==> src/rtl/serial_comparator_seq_if.sv <==
// Handshake and operand/result bus for serial_comparator_seq.
// The master is the controller that requests a comparison. The slave is the comparator.
interface serial_comparator_seq_if #(
  parameter int WIDTH = 12
);
  logic             start;
  logic [WIDTH-1:0] A;
  logic [WIDTH-1:0] B;
  logic             busy;
  logic             done;
  logic             lt;
  logic             et;
  logic             gt;

  modport master (
    output start, A, B,
    input  busy, done, lt, et, gt
  );

  modport slave (
    input  start, A, B,
    output busy, done, lt, et, gt
  );
endinterface

==> src/rtl/serial_comparator_seq.sv <==
// Multi-cycle unsigned magnitude comparator. It walks the operands in 3-bit
// slices, starting with the most significant slice, and handles one slice per clock.
// The l/e/g flags carry from slice to slice, the same way they ripple through a
// cascade of 3-bit comparator stages.
// Optional feature: define SERIAL_COMPARATOR_SEQ_EARLY_EXIT_EN to finish on
// the first differing slice. Without it the latency is always NSLICE cycles.
//
//   state | meaning
//   IDLE  | waiting for start; result outputs hold the last result
//   RUN   | comparing slice[cnt_q]; counting down towards slice 0
//   DONE  | one-cycle done pulse; result outputs valid
module serial_comparator_seq #(
  parameter  int WIDTH  = 12,
  localparam int NSLICE = (WIDTH + 2) / 3
) (
  input  logic                      clk_i,
  input  logic                      nrst_i,
  serial_comparator_seq_if.slave    bus
);
  localparam int PW = 3 * NSLICE;
  localparam int CW = (NSLICE > 1) ? $clog2(NSLICE) : 1;

  typedef enum logic [1:0] {
    IDLE = 2'd0,
    RUN  = 2'd1,
    DONE = 2'd2
  } state_t;

  state_t          state_q, state_d;
  logic [CW-1:0]   cnt_q, cnt_d;
  logic [PW-1:0]   a_q, a_d;
  logic [PW-1:0]   b_q, b_d;
  logic            l_q, l_d, e_q, e_d, g_q, g_d;
  logic            lt_q, lt_d, et_q, et_d, gt_q, gt_d;
  logic [2:0]      sa, sb;

  assign sa = a_q[3*cnt_q +: 3];
  assign sb = b_q[3*cnt_q +: 3];

  // Next-state, operand capture and slice evaluation
  always_comb begin
    state_d = state_q;
    cnt_d   = cnt_q;
    a_d     = a_q;
    b_d     = b_q;
    l_d     = l_q;
    e_d     = e_q;
    g_d     = g_q;
    lt_d    = lt_q;
    et_d    = et_q;
    gt_d    = gt_q;
    case (state_q)
      IDLE: begin
        if (bus.start) begin
          state_d = RUN;
          a_d     = PW'(bus.A);
          b_d     = PW'(bus.B);
          cnt_d   = CW'(NSLICE - 1);
          l_d     = 1'b0;
          e_d     = 1'b1;
          g_d     = 1'b0;
          lt_d    = 1'b0;
          et_d    = 1'b0;
          gt_d    = 1'b0;
        end
      end
      RUN: begin
        // The first differing slice decides the result. After that, e=0 freezes the flags.
        if (e_q && (sa != sb)) begin
          l_d = (sa < sb);
          g_d = (sa > sb);
          e_d = 1'b0;
        end
`ifdef SERIAL_COMPARATOR_SEQ_EARLY_EXIT_EN
        if (e_q && (sa != sb)) begin
          state_d = DONE;
          lt_d    = (sa < sb);
          et_d    = 1'b0;
          gt_d    = (sa > sb);
        end else if (cnt_q == '0) begin
          state_d = DONE;
          lt_d    = l_d;
          et_d    = e_d;
          gt_d    = g_d;
        end else begin
          cnt_d = cnt_q - 1'b1;
        end
`else
        if (cnt_q == '0) begin
          state_d = DONE;
          lt_d    = l_d;
          et_d    = e_d;
          gt_d    = g_d;
        end else begin
          cnt_d = cnt_q - 1'b1;
        end
`endif
      end
      DONE:    state_d = IDLE;
      default: state_d = IDLE;
    endcase
  end

  // State and datapath registers with synchronous active-low reset
  always_ff @(posedge clk_i) begin
    if (!nrst_i) begin
      state_q <= IDLE;
      cnt_q   <= '0;
      a_q     <= '0;
      b_q     <= '0;
      l_q     <= 1'b0;
      e_q     <= 1'b0;
      g_q     <= 1'b0;
      lt_q    <= 1'b0;
      et_q    <= 1'b0;
      gt_q    <= 1'b0;
    end else begin
      state_q <= state_d;
      cnt_q   <= cnt_d;
      a_q     <= a_d;
      b_q     <= b_d;
      l_q     <= l_d;
      e_q     <= e_d;
      g_q     <= g_d;
      lt_q    <= lt_d;
      et_q    <= et_d;
      gt_q    <= gt_d;
    end
  end

  assign bus.busy = (state_q != IDLE);
  assign bus.done = (state_q == DONE);
  assign bus.lt   = lt_q;
  assign bus.et   = et_q;
  assign bus.gt   = gt_q;
endmodule

==> src/flat_wrapper.sv <==
// flat-port wrapper written by rule: the top's interface ports become plain ports
module serial_comparator_seq_flat 
#(
  parameter  int WIDTH  = 12,
  localparam int NSLICE = (WIDTH + 2) / 3
)
  (clk_i, nrst_i, bus_start, bus_A, bus_B, bus_busy, bus_done, bus_lt, bus_et, bus_gt);
  serial_comparator_seq_if #(.WIDTH(WIDTH)) bus_i ();
  input  logic clk_i;
  input  logic nrst_i;
  input wire logic [$bits(bus_i.start)-1:0] bus_start;
  input wire logic [$bits(bus_i.A)-1:0] bus_A;
  input wire logic [$bits(bus_i.B)-1:0] bus_B;
  output wire logic [$bits(bus_i.busy)-1:0] bus_busy;
  output wire logic [$bits(bus_i.done)-1:0] bus_done;
  output wire logic [$bits(bus_i.lt)-1:0] bus_lt;
  output wire logic [$bits(bus_i.et)-1:0] bus_et;
  output wire logic [$bits(bus_i.gt)-1:0] bus_gt;
  assign bus_i.start = bus_start;
  assign bus_i.A = bus_A;
  assign bus_i.B = bus_B;
  assign bus_busy = bus_i.busy;
  assign bus_done = bus_i.done;
  assign bus_lt = bus_i.lt;
  assign bus_et = bus_i.et;
  assign bus_gt = bus_i.gt;
  serial_comparator_seq #(.WIDTH(WIDTH)) u_core (.clk_i(clk_i), .nrst_i(nrst_i), .bus(bus_i));
endmodule
==> config.mk <==
export PLATFORM = asap7
export DESIGN_NAME = serial_comparator_seq_flat
export DESIGN_NICKNAME = d
export VERILOG_FILES = /design/src/rtl/serial_comparator_seq_if.sv /design/src/rtl/serial_comparator_seq.sv /design/src/flat_wrapper.sv
export SDC_FILE = /design/constraint.sdc
export NUM_CORES = 1
export LEC_CHECK = 0
export ABC_AREA = 1
export ABC_CLOCK_PERIOD_IN_PS = 261
export BUFFER_PORTS_ARGS = -buffer_cell BUFx4_ASAP7_75t_R
export CAP_MARGIN = 0
export CORE_MARGIN = 1
export CORE_UTILIZATION = 40
export CORNER = BC
export CTS_CLUSTER_DIAMETER = 50
export CTS_CLUSTER_SIZE = 28
export DETAILED_ROUTE_END_ITERATION = 12
export PLACE_DENSITY = 0.62
export SLEW_MARGIN = 15
export SYNTH_ARGS = -nofsm -noshare
export SYNTH_HDL_FRONTEND = slang
export SYNTH_SLANG_ARGS = --single-unit
==> constraint.sdc <==
# times in ps, capacitances in fF
create_clock -name clk_i -period 261 [get_ports clk_i]
set_input_delay 13.05 -clock clk_i [delete_from_list [all_inputs] [get_ports clk_i]]
set_output_delay 13.05 -clock clk_i [all_outputs]
set_load 1 [all_outputs]
==> reports/results.txt, run 1 <==
Slowest-stage cell, CP: DFFHQNx1
Nets@finish: 283
Syn_area_per_cell: 0.135 um^2
Worst setup EP type: flop
Mapped Cells: 200
Grt total ovfl: 0
M4 WL: 28 um
WL M2: 173 um
Via count: 1735
Setup crit end: u_core.g_q
Final WL: 408 um
Setup Skew: 3.23 ps
ANT nets after route: 0
Post-DP HPWL: 321 um
Final hold slack: 2.73 ps
Seq/Total Area, Yosys: 36.8%
TritonCTS buffer count: 5
Gpl congestion: 0.523
WL/cell: 1.29 um
Syn Nets: 227
Clock slew at reported path FFs: 24 ps
Synthesis-to-layout area growth: 23.9%
I/O pin count: 32
Worst r2r path cells: 11
Skew-Pair Late Insertion Delay: 38 ps
Overall Global Routing Usage: 5.60%
Vias in the first global route: 1758
IO Port Bufs: 31
Origin of the worst setup path: u_core.cnt_q[0]
Worst hold path type: input port to flop
Critical path's largest stage delay: 57 ps
Die span in x: 10.2 um
Rel. slew slack: 75.1%
Worst path cell trace: BUFx3 -> NOR2x1 -> OAI21x1 -> NAND2x1 -> XNOR2x1 -> NAND2x2 -> OAI21x1 -> NOR2x2 -> INVx2 -> NAND2x2 -> AOI21x1
CTS Buffer Depth: 2
Internal Power: 360 uW
Setup repair bufs after CTS: 0
Hold buffer count at cts: 25
Post-CTS sizing: 0
Detailed Route Iter0 Violations: 6
Routed vias/inst: 5.47
WP data arrival: 252 ps
CTS H-tree depth: 2
Initial Util: 40.8%
Core Rows: 30
Flop2flop setup slack: 35 ps
Core Region: 66.0 um^2
Root buffer cell: BUFx2
Setup CP Type: flop to flop
Pwr dens: 16200 nW/um^2
Die Y: 10.2 um
Max Slew Vio Count: 0
Synth cell types: 24
CTS tree: done
Total Die Area: 104 um^2
Status: complete, no violations
P_sw: 182 uW
LEAKAGE: 0.0192 uW
First-pass GRT wire length: 739 um
Crit path max fanout: 9
Synth Warn #: 1
Worst slew pin tran: 79.8 ps
RSZ-0062 raised after global routing: false
Tcrit/Tclk final: 86.6%
Comb power frac: 33.5%
Peak supply drop: 3.43 mV
Fmax: 4.42 GHz
Sequential Power Share: 44.1%
# diodes: 0
Clock power share: 22.4%
Share of cells above drive strength 1: 44.4%
Drt drc: 0
Largest net degree at the start of global routing: 30
Period minus WS final: 226 ps
Synth Register Bits: 34
CP required: 287 ps
R2r endpoint: u_core.g_q
Startpoint Class: flop
Detail Route M3 WL: 188 um
Final Hold Vio Count: 0
Synth Cell Area: 26.9 um^2
First-pass iteration count of the detailed router: 2
Sw Ratio: 33.6%
Clk sink count: 34
Final setup viols: 0
Setup TNS: 0 ps
Worst r2r src: u_core.cnt_q[0]
Max Cap Violations: 0
-- cell usage after synthesis, drive strengths merged --
cell type | instances | area share, %
AND2 | 5 | 1.6
AND3 | 1 | 0.32
AND4 | 1 | 0.38
AO21 | 5 | 1.6
AOI21 | 38 | 16
BUF | 13 | 6.2
DFFHQN | 34 | 37
INV | 16 | 3.1
NAND2 | 19 | 7.3
NAND3 | 1 | 0.60
NOR2 | 22 | 7.4
OA21 | 28 | 11
OAI21 | 11 | 4.8
OR2 | 2 | 0.65
OR4 | 1 | 0.38
XNOR2 | 3 | 1.9
-- stage by stage --
stage	power, uW	instances	utilization [%]	area [um^2]	setup slack (ps)
2_1_floorplan	402	200	-	26.9	53.8
3_3_place_gp	421	284	46.7	30.8	39.5
3_5_place_dp	422	284	46.7	30.8	37.6
4_1_cts	545	317	50.5	33.4	36.4
5_1_grt	559	317	50.5	33.4	27.2
6_report	542	317	50.5	33.4	34.8
-- critical path: cells and delay by family (launching register included) --
| kind | cells | cell delay, ps |
|---|---|---|
| DFF | 1 | 57 |
| xor gates and xnor gates | 1 | 23 |
| buffers and inverters | 2 | 38 |
| AOI/OAI and AO/OA | 3 | 33 |
| and+or+nand+nor | 5 | 59 |
-- final cells by class --
type	count	area (um^2)
repair buffers	62	5.63
well taps	60	1.75
clock buffers	8	0.714
flip-flops and latches	34	9.91
inverters	16	0.831
multi-input cells	137	14.5
fillers	354	32.7
-- kinds of logic after synthesis --
kind of cell / after synthesis / synth area share [%]
xor gates and xnor gates: 3 / 1.95
buffers and inverters: 29 / 9.25
AOI/OAI and AO/OA: 82 / 33.4
and+or+nand+nor: 52 / 18.6
DFF: 34 / 36.8
-- worst min-delay path by stage --
| stage | start | to | slack (ps) | cells past startpoint |
|---|---|---|---|---|
| floorplan | nrst_i | u_core.state_q[1] | 14 | 1 |
| global placement | nrst_i | u_core.state_q[1] | 35 | 2 |
| detailed placement | nrst_i | u_core.state_q[1] | 34 | 2 |
| CTS | nrst_i | u_core.state_q[1] | 3 | 3 |
| global route | nrst_i | u_core.state_q[1] | 2 | 3 |
| finish | nrst_i | u_core.state_q[1] | 3 | 3 |
-- placed cells by master, fill, tap and decap left out, types with 2 or more instances in the layout --
cell type,n
AOI21x1,38
DFFHQNx1,34
BUFx4,31
BUFx2,30
OA21x2,28
NOR2x1,21
NAND2x1,14
INVx1,13
OAI21x1,11
AND2x2,5
AO21x1,5
NAND2x2,5
BUFx3,4
XNOR2x1,3
BUFx4f,3
INVx2,2
OR2x2,2
BUFx6f,2
-- sequential cells by signal, summed over array words and instances, names as in the netlist --
register	cells
u_core.a_q	12
u_core.e_q	1
u_core.bus.et	1
u_core.state_q	2
u_core.l_q	1
u_core.g_q	1
u_core.b_q	12
u_core.cnt_q	2
u_core.bus.gt	1
u_core.bus.lt	1
-- power by group through the flow --
| stage | Sequential [uW] | Combinational [uW] | Clock [uW] |
|---|---|---|---|
| floorplan | 244 | 158 | 0 |
| global placement | 247 | 174 | 0 |
| detailed placement | 247 | 175 | 0 |
| CTS | 239 | 183 | 123 |
| global route | 240 | 191 | 128 |
| finish | 239 | 182 | 121 |
-- metal layers --
metal,GRT usage [%],vias to the layer above,part of all wire (%)
M7,0,-,0
M6,0,0,0
M5,2.09,0,3.9
M4,2.28,23,6.9
M3,10.7,60,46
M2,12.4,886,42
M1,-,766,-
No activity file was read; power rests on OpenSTA's default activity.
==> run 2: changes to the inputs <==
--- a/config.mk
+++ b/config.mk
@@ -15,6 +15,7 @@
 export CTS_CLUSTER_DIAMETER = 50
 export CTS_CLUSTER_SIZE = 28
 export DETAILED_ROUTE_END_ITERATION = 12
+export MAX_ROUTING_LAYER = M5
 export PLACE_DENSITY = 0.62
 export SLEW_MARGIN = 15
 export SYNTH_ARGS = -nofsm -noshare
==> run 2 against run 1 <==
Die area is the same. Via count fell by 0.75%. First-iteration DRC count rose to 4.5 times the previous value. Sequential cell count unchanged. Wire length up 2.7%. Sequential power about the same. Highest routed layer unchanged. Cell area did not move. Critical path depth unchanged. Setup slack gained 1.1 ps.
==> reports/results.txt, run 2 (synthesis gave the netlist of run 1 again) <==
Status: complete, no violations
Setup TNS: 0 ps (unchanged)
First-pass GRT wire length: 737 um (-0.27%)
Setup Skew: 3.12 ps (-0.109 ps)
Sw Ratio: 33.5% (-0.10 points)
Clk sink count: 34 (unchanged)
Die span in x: 10.2 um (unchanged)
Flop2flop setup slack: 36 ps (about the same)
ANT nets after route: 0 (unchanged)
Share of cells above drive strength 1: 44.4% (unchanged)
Critical path's largest stage delay: 57 ps (about the same)
Largest registers: u_core.a_q x12, u_core.b_q x12
Startpoint Class: flop
Footprint of the multi-input gates: 14.5 um^2 (unchanged)
I/O pin count: 32 (unchanged)
Vias in the first global route: 1794 (+2.0%)
First-pass iteration count of the detailed router: 4 (+2)
Overall Global Routing Usage: 7.37% (+1.8 points)
Clock slew at reported path FFs: 23 ps (about the same)
Worst setup EP type: flop
Total power: 541 uW (-0.17%)
WP data arrival: 252 ps (about the same)
Final WL: 419 um (+2.7%)
Worst path cell trace: BUFx3 -> NOR2x1 -> OAI21x1 -> NAND2x1 -> XNOR2x1 -> NAND2x2 -> OAI21x1 -> NOR2x2 -> INVx2 -> NAND2x2 -> AOI21x1
Comb power frac: 33.6% (about the same)
Peak supply drop: 3.16 mV (-8.0%)
RSZ-0062 raised after global routing: false
Via count: 1722 (-0.75%)
Pwr dens: 16200 nW/um^2 (-0.17%)
Final Hold Vio Count: 0 (unchanged)
Clock power share: 22.2% (-0.2 points)
Core Rows: 30 (unchanged)
Worst hold path type: input port to flop
Post-CTS sizing: 0 (unchanged)
Root buffer cell: BUFx2
Post-DP HPWL: 324 um (+1.1%)
Worst r2r path cells: 11 (unchanged)
Slowest-stage cell, CP: DFFHQNx1
Reg area: 9.91 um^2 (unchanged)
TritonCTS buffer count: 5 (unchanged)
Initial Util: 40.8% (unchanged)
Max Cap Violations: 0 (unchanged)
# fillers: 351 (-0.85%)
Nets@finish: 283 (unchanged)
CTS H-tree depth: 2 (unchanged)
Grt total ovfl: 0 (unchanged)
Internal Power: 360 uW (about the same)
Core Region: 66.0 um^2 (unchanged)
Gpl congestion: 0.533 (+1.9%)
Fmax: 4.44 GHz (+0.48%)
Worst slew pin tran: 78.6 ps (-1.22 ps)
Routed vias/inst: 5.43 (-0.75%)
Drt drc: 0 (unchanged)
Die Y: 10.2 um (unchanged)
Final hold slack: 3.74 ps (+1.00 ps)
Period minus WS final: 225 ps (-1.08 ps)
Commonest non-fill, non-tap cell in the layout: AOI21x1
LEAKAGE: 0.0192 uW (unchanged)
Setup CP Type: flop to flop
Rel. slew slack: 75.4% (+0.38 points)
Total Die Area: 104 um^2 (unchanged)
Tcrit/Tclk final: 86.2% (-0.41 points)
Final setup viols: 0 (unchanged)
Most frequent cells in the layout: AOI21x1 (38), DFFHQNx1 (34), BUFx4 (31)
Synthesis-to-layout area growth: 23.9% (unchanged)
Detailed Route Iter0 Violations: 27 (+21)
CP required: 288 ps (about the same)
Skew-Pair Late Insertion Delay: 38 ps (about the same)
P_sw: 181 uW (-0.46%)
Sequential Power Share: 44.2% (about the same)
IO Port Bufs: 31 (unchanged)
Hold path cells: 3 (unchanged)
Max Slew Vio Count: 0 (unchanged)
CTS Buffer Depth: 2 (unchanged)
Crit path max fanout: 9 (unchanged)
WL/cell: 1.32 um (+2.7%)
# diodes: 0 (unchanged)
Largest net degree at the start of global routing: 30 (unchanged)
CTS tree: done
run 2: per-stage QoR:
| stage | setup WS [ps] | cells | instance area (um^2) | util, % |
|---|---|---|---|---|
| after floorplan | 53.8 | 200 | 26.9 | - |
| after global placement | 39.4 | 284 | 30.8 | 46.7 |
| after detailed placement | 37.3 | 284 | 30.8 | 46.7 |
| after CTS | 35.8 | 317 | 33.4 | 50.5 |
| after global routing | 27.4 | 317 | 33.4 | 50.5 |
| final | 35.9 | 317 | 33.4 | 50.5 |
run 2: layout make-up:
cell class,instances,share of cell area (%)
clock buffer,8,2.14
sequential,34,29.7
tap,60,5.24
timing repair buffer,62,16.9
multi-input combinational,137,43.6
inverter,16,2.49
run 2: worst paths after layout:
path                                      start                end
worst max register to register  u_core.cnt_q[0]         u_core.g_q
worst min register to register    u_core.bus.lt      u_core.bus.lt
worst min-delay path                     nrst_i  u_core.state_q[1]
worst max-delay path            u_core.cnt_q[0]         u_core.g_q
run 2: routing by layer:
metal  global-route usage [%]  part of all wire, %  wire, um
M2                       12.1                   42       176
M7                          -                    0         0
M4                       2.20                  5.7        24
M5                       2.21                  4.3        18
M6                          -                    0         0
M3                       11.1                   47       198
run 2: timing repair:
| action | in CTS | in global routing |
|---|---|---|
| hold buffers | 25 | 0 |
| hold endpoints to repair | 25 | 0 |
| setup buffers | 0 | 0 |
| setup endpoints to repair | 0 | 0 |
run 2: worst max-delay path, delay by kind of cell, from the launching register on:
family                 cells  cell delay, ps
flip-flops                 1              57
buffers and inverters      2              38
AO/OA/AOI/OAI              3              33
AND/OR/NAND/NOR            5              60
XOR/XNOR                   1              23
run 2: power groups by stage:
stage	combinational (uW)	clock, uW	sequential (uW)
after floorplan	158	0	244
after global placement	174	0	247
after detailed placement	175	0	247
after CTS	183	123	239
after global routing	190	128	240
final	182	120	239
==> run 3: changes to the inputs <==
--- a/config.mk
+++ b/config.mk
@@ -17,6 +17,7 @@
 export DETAILED_ROUTE_END_ITERATION = 12
 export MAX_ROUTING_LAYER = M5
 export PLACE_DENSITY = 0.62
+export RECOVER_POWER = 25
 export SLEW_MARGIN = 15
 export SYNTH_ARGS = -nofsm -noshare
 export SYNTH_HDL_FRONTEND = slang
==> run 3 against run 2 <==
First-iteration DRC count is the same. Combinational power is essentially flat. Clock power is essentially flat. Hold slack is essentially flat. Cell count is the same. Critical path depth is the same. Sequential power is essentially flat. Clock-buffer cell count is the same. Sequential share of layout area is essentially flat. Via count is the same. Die area is the same. Largest power group unchanged.
==> reports/results.txt, run 3 (synthesis gave the netlist of run 1 again) <==
Largest net degree at the start of global routing: 30 (unchanged)
Die Y: 10.2 um (unchanged)
Core Rows: 30 (unchanged)
Share of cells above drive strength 1: 44.4% (unchanged)
Pwr dens: 16200 nW/um^2 (about the same)
Nets@finish: 283 (unchanged)
CTS Buffer Depth: 2 (unchanged)
Clk sink count: 34 (unchanged)
M4 usage: 2.20% (unchanged)
Detailed Route Iter0 Violations: 27 (unchanged)
First-pass iteration count of the detailed router: 4 (unchanged)
WP data arrival: 258 ps (+6 ps)
TritonCTS buffer count: 5 (unchanged)
Post-CTS sizing: 0 (unchanged)
Status: complete, no violations
Final setup viols: 0 (unchanged)
Worst Path Buf+Inv: 2 (unchanged)
M2 global-route usage: 12.1% (unchanged)
Worst setup EP type: flop
Period minus WS final: 231 ps (+5.67 ps)
Fin cells: 317 (unchanged)
Most frequent cells in the layout: AOI21x1 (38), DFFHQNx1 (34), BUFx2 (32)
Vias in the first global route: 1794 (unchanged)
Via count: 1722 (unchanged)
Routed vias/inst: 5.43 (unchanged)
I/O pin count: 32 (unchanged)
Die span in x: 10.2 um (unchanged)
First-pass GRT wire length: 737 um (unchanged)
Root buffer cell: BUFx2
Critical path's largest stage delay: 57 ps (about the same)
Placed cells: 284 (unchanged)
Gr busiest metal: M2
Slowest-stage cell, CP: DFFHQNx1
Commonest non-fill, non-tap cell in the layout: AOI21x1
Max Slew Vio Count: 0 (unchanged)
Setup Skew: 3.12 ps (unchanged)
Setup CP Type: flop to flop
Fmax: 4.33 GHz (-2.5%)
LEAKAGE: 0.0192 uW (-0.31%)
Worst path cell trace: BUFx2 -> NOR2x1 -> OAI21x1 -> NAND2x1 -> XNOR2x1 -> NAND2x2 -> OAI21x1 -> NOR2x2 -> INVx2 -> NAND2x2 -> AOI21x1
Core Region: 66.0 um^2 (unchanged)
ANT nets after route: 0 (unchanged)
Clock slew at reported path FFs: 23 ps (about the same)
Synthesis-to-layout area growth: 23.8% (about the same)
Peak supply drop: 3.16 mV (about the same)
Grt M3 use: 11.1% (unchanged)
Worst slew pin tran: 78.6 ps (unchanged)
CTS tree: done
CP top delay family: simple AND/OR/NAND/NOR gates
Overall Global Routing Usage: 7.37% (unchanged)
Final hold slack: 3.74 ps (+0.000160 ps)
CP required: 288 ps (about the same)
IO Port Bufs: 31 (unchanged)
CTS H-tree depth: 2 (unchanged)
Largest registers: u_core.a_q x12, u_core.b_q x12
Tcrit/Tclk final: 88.4% (+2.2 points)
# diodes: 0 (unchanged)
Gpl congestion: 0.533 (unchanged)
Worst hold path type: input port to flop
Initial Util: 40.8% (unchanged)
Final WL: 419 um (unchanged)
Post-DP HPWL: 324 um (unchanged)
Crit path max fanout: 9 (unchanged)
Final Hold Vio Count: 0 (unchanged)
RSZ-0062 raised after global routing: false
Startpoint Class: flop
Total Die Area: 104 um^2 (unchanged)
Grt total ovfl: 0 (unchanged)
Total power: 540 uW (-0.12%)
Max Cap Violations: 0 (unchanged)
Setup TNS: 0 ps (unchanged)
WL/cell: 1.32 um (unchanged)
Rel. slew slack: 75.4% (unchanged)
Skew-Pair Late Insertion Delay: 38 ps (about the same)
Drt drc: 0 (unchanged)
==> run 3: cell count changes in the layout (fill, tap and decap cells not counted) <==
| cell | delta |
|---|---|
| BUFx2 | +2 |
| BUFx3 | -2 |
==> run 3: area by class of cell <==
class	count	area (um^2)
clock buffer	8	0.714
timing repair buffer	62	5.60
inverter	16	0.831
fill	353	32.7
tap	60	1.75
sequential	34	9.91
multi-input combinational	137	14.5
==> run 3: through the flow <==
step / worst slack [ps] / util, % / cell area, um^2
2_1_floorplan: 53.8 / - / 26.9
3_3_place_gp: 39.4 / 46.7 / 30.8
3_5_place_dp: 37.3 / 46.7 / 30.8
4_1_cts: 35.8 / 50.5 / 33.4
5_1_grt: 21.8 / 50.5 / 33.3
6_report: 30.3 / 50.5 / 33.3
==> run 3: what timing repair did <==
item / in CTS / in global routing
hold buffers: 25 / 0
endpoints found under the hold margin: 25 / 0
setup buffers: 0 / 0
==> run 3: worst paths after layout <==
| kind | startpoint | endpoint | slack [ps] | depth (start not counted) |
|---|---|---|---|---|
| setup / recovery | u_core.cnt_q[0] | u_core.g_q | 30 | 11 |
| hold / removal | nrst_i | u_core.state_q[1] | 4 | 3 |
| setup reg to reg | u_core.cnt_q[0] | u_core.g_q | 30 | 11 |
| hold reg to reg | u_core.bus.lt | u_core.bus.lt | 46 | 2 |
==> run 3: report_power, final <==
group	internal, uW	switching [uW]	leakage (uW)
Sequential	221	17.8	0.00548
Clock	53.3	66.9	0.000478
Combinational	84.5	96.4	0.0132
Total	359	181	0.0192
==> run 3: metal layers <==
metal	wire length (um)	share of wire [%]
M7	0	0
M6	0	0
M5	18	4.3
M4	24	5.7
M3	198	47
M2	176	42
==> run 3: worst register-to-register path: cells and delay by family (launching register included) <==
kind	cells	stage delay, ps
XOR/XNOR	1	24
flip-flops	1	57
AO/OA/AOI/OAI	3	34
AND/OR/NAND/NOR	5	63
buffers and inverters	2	43
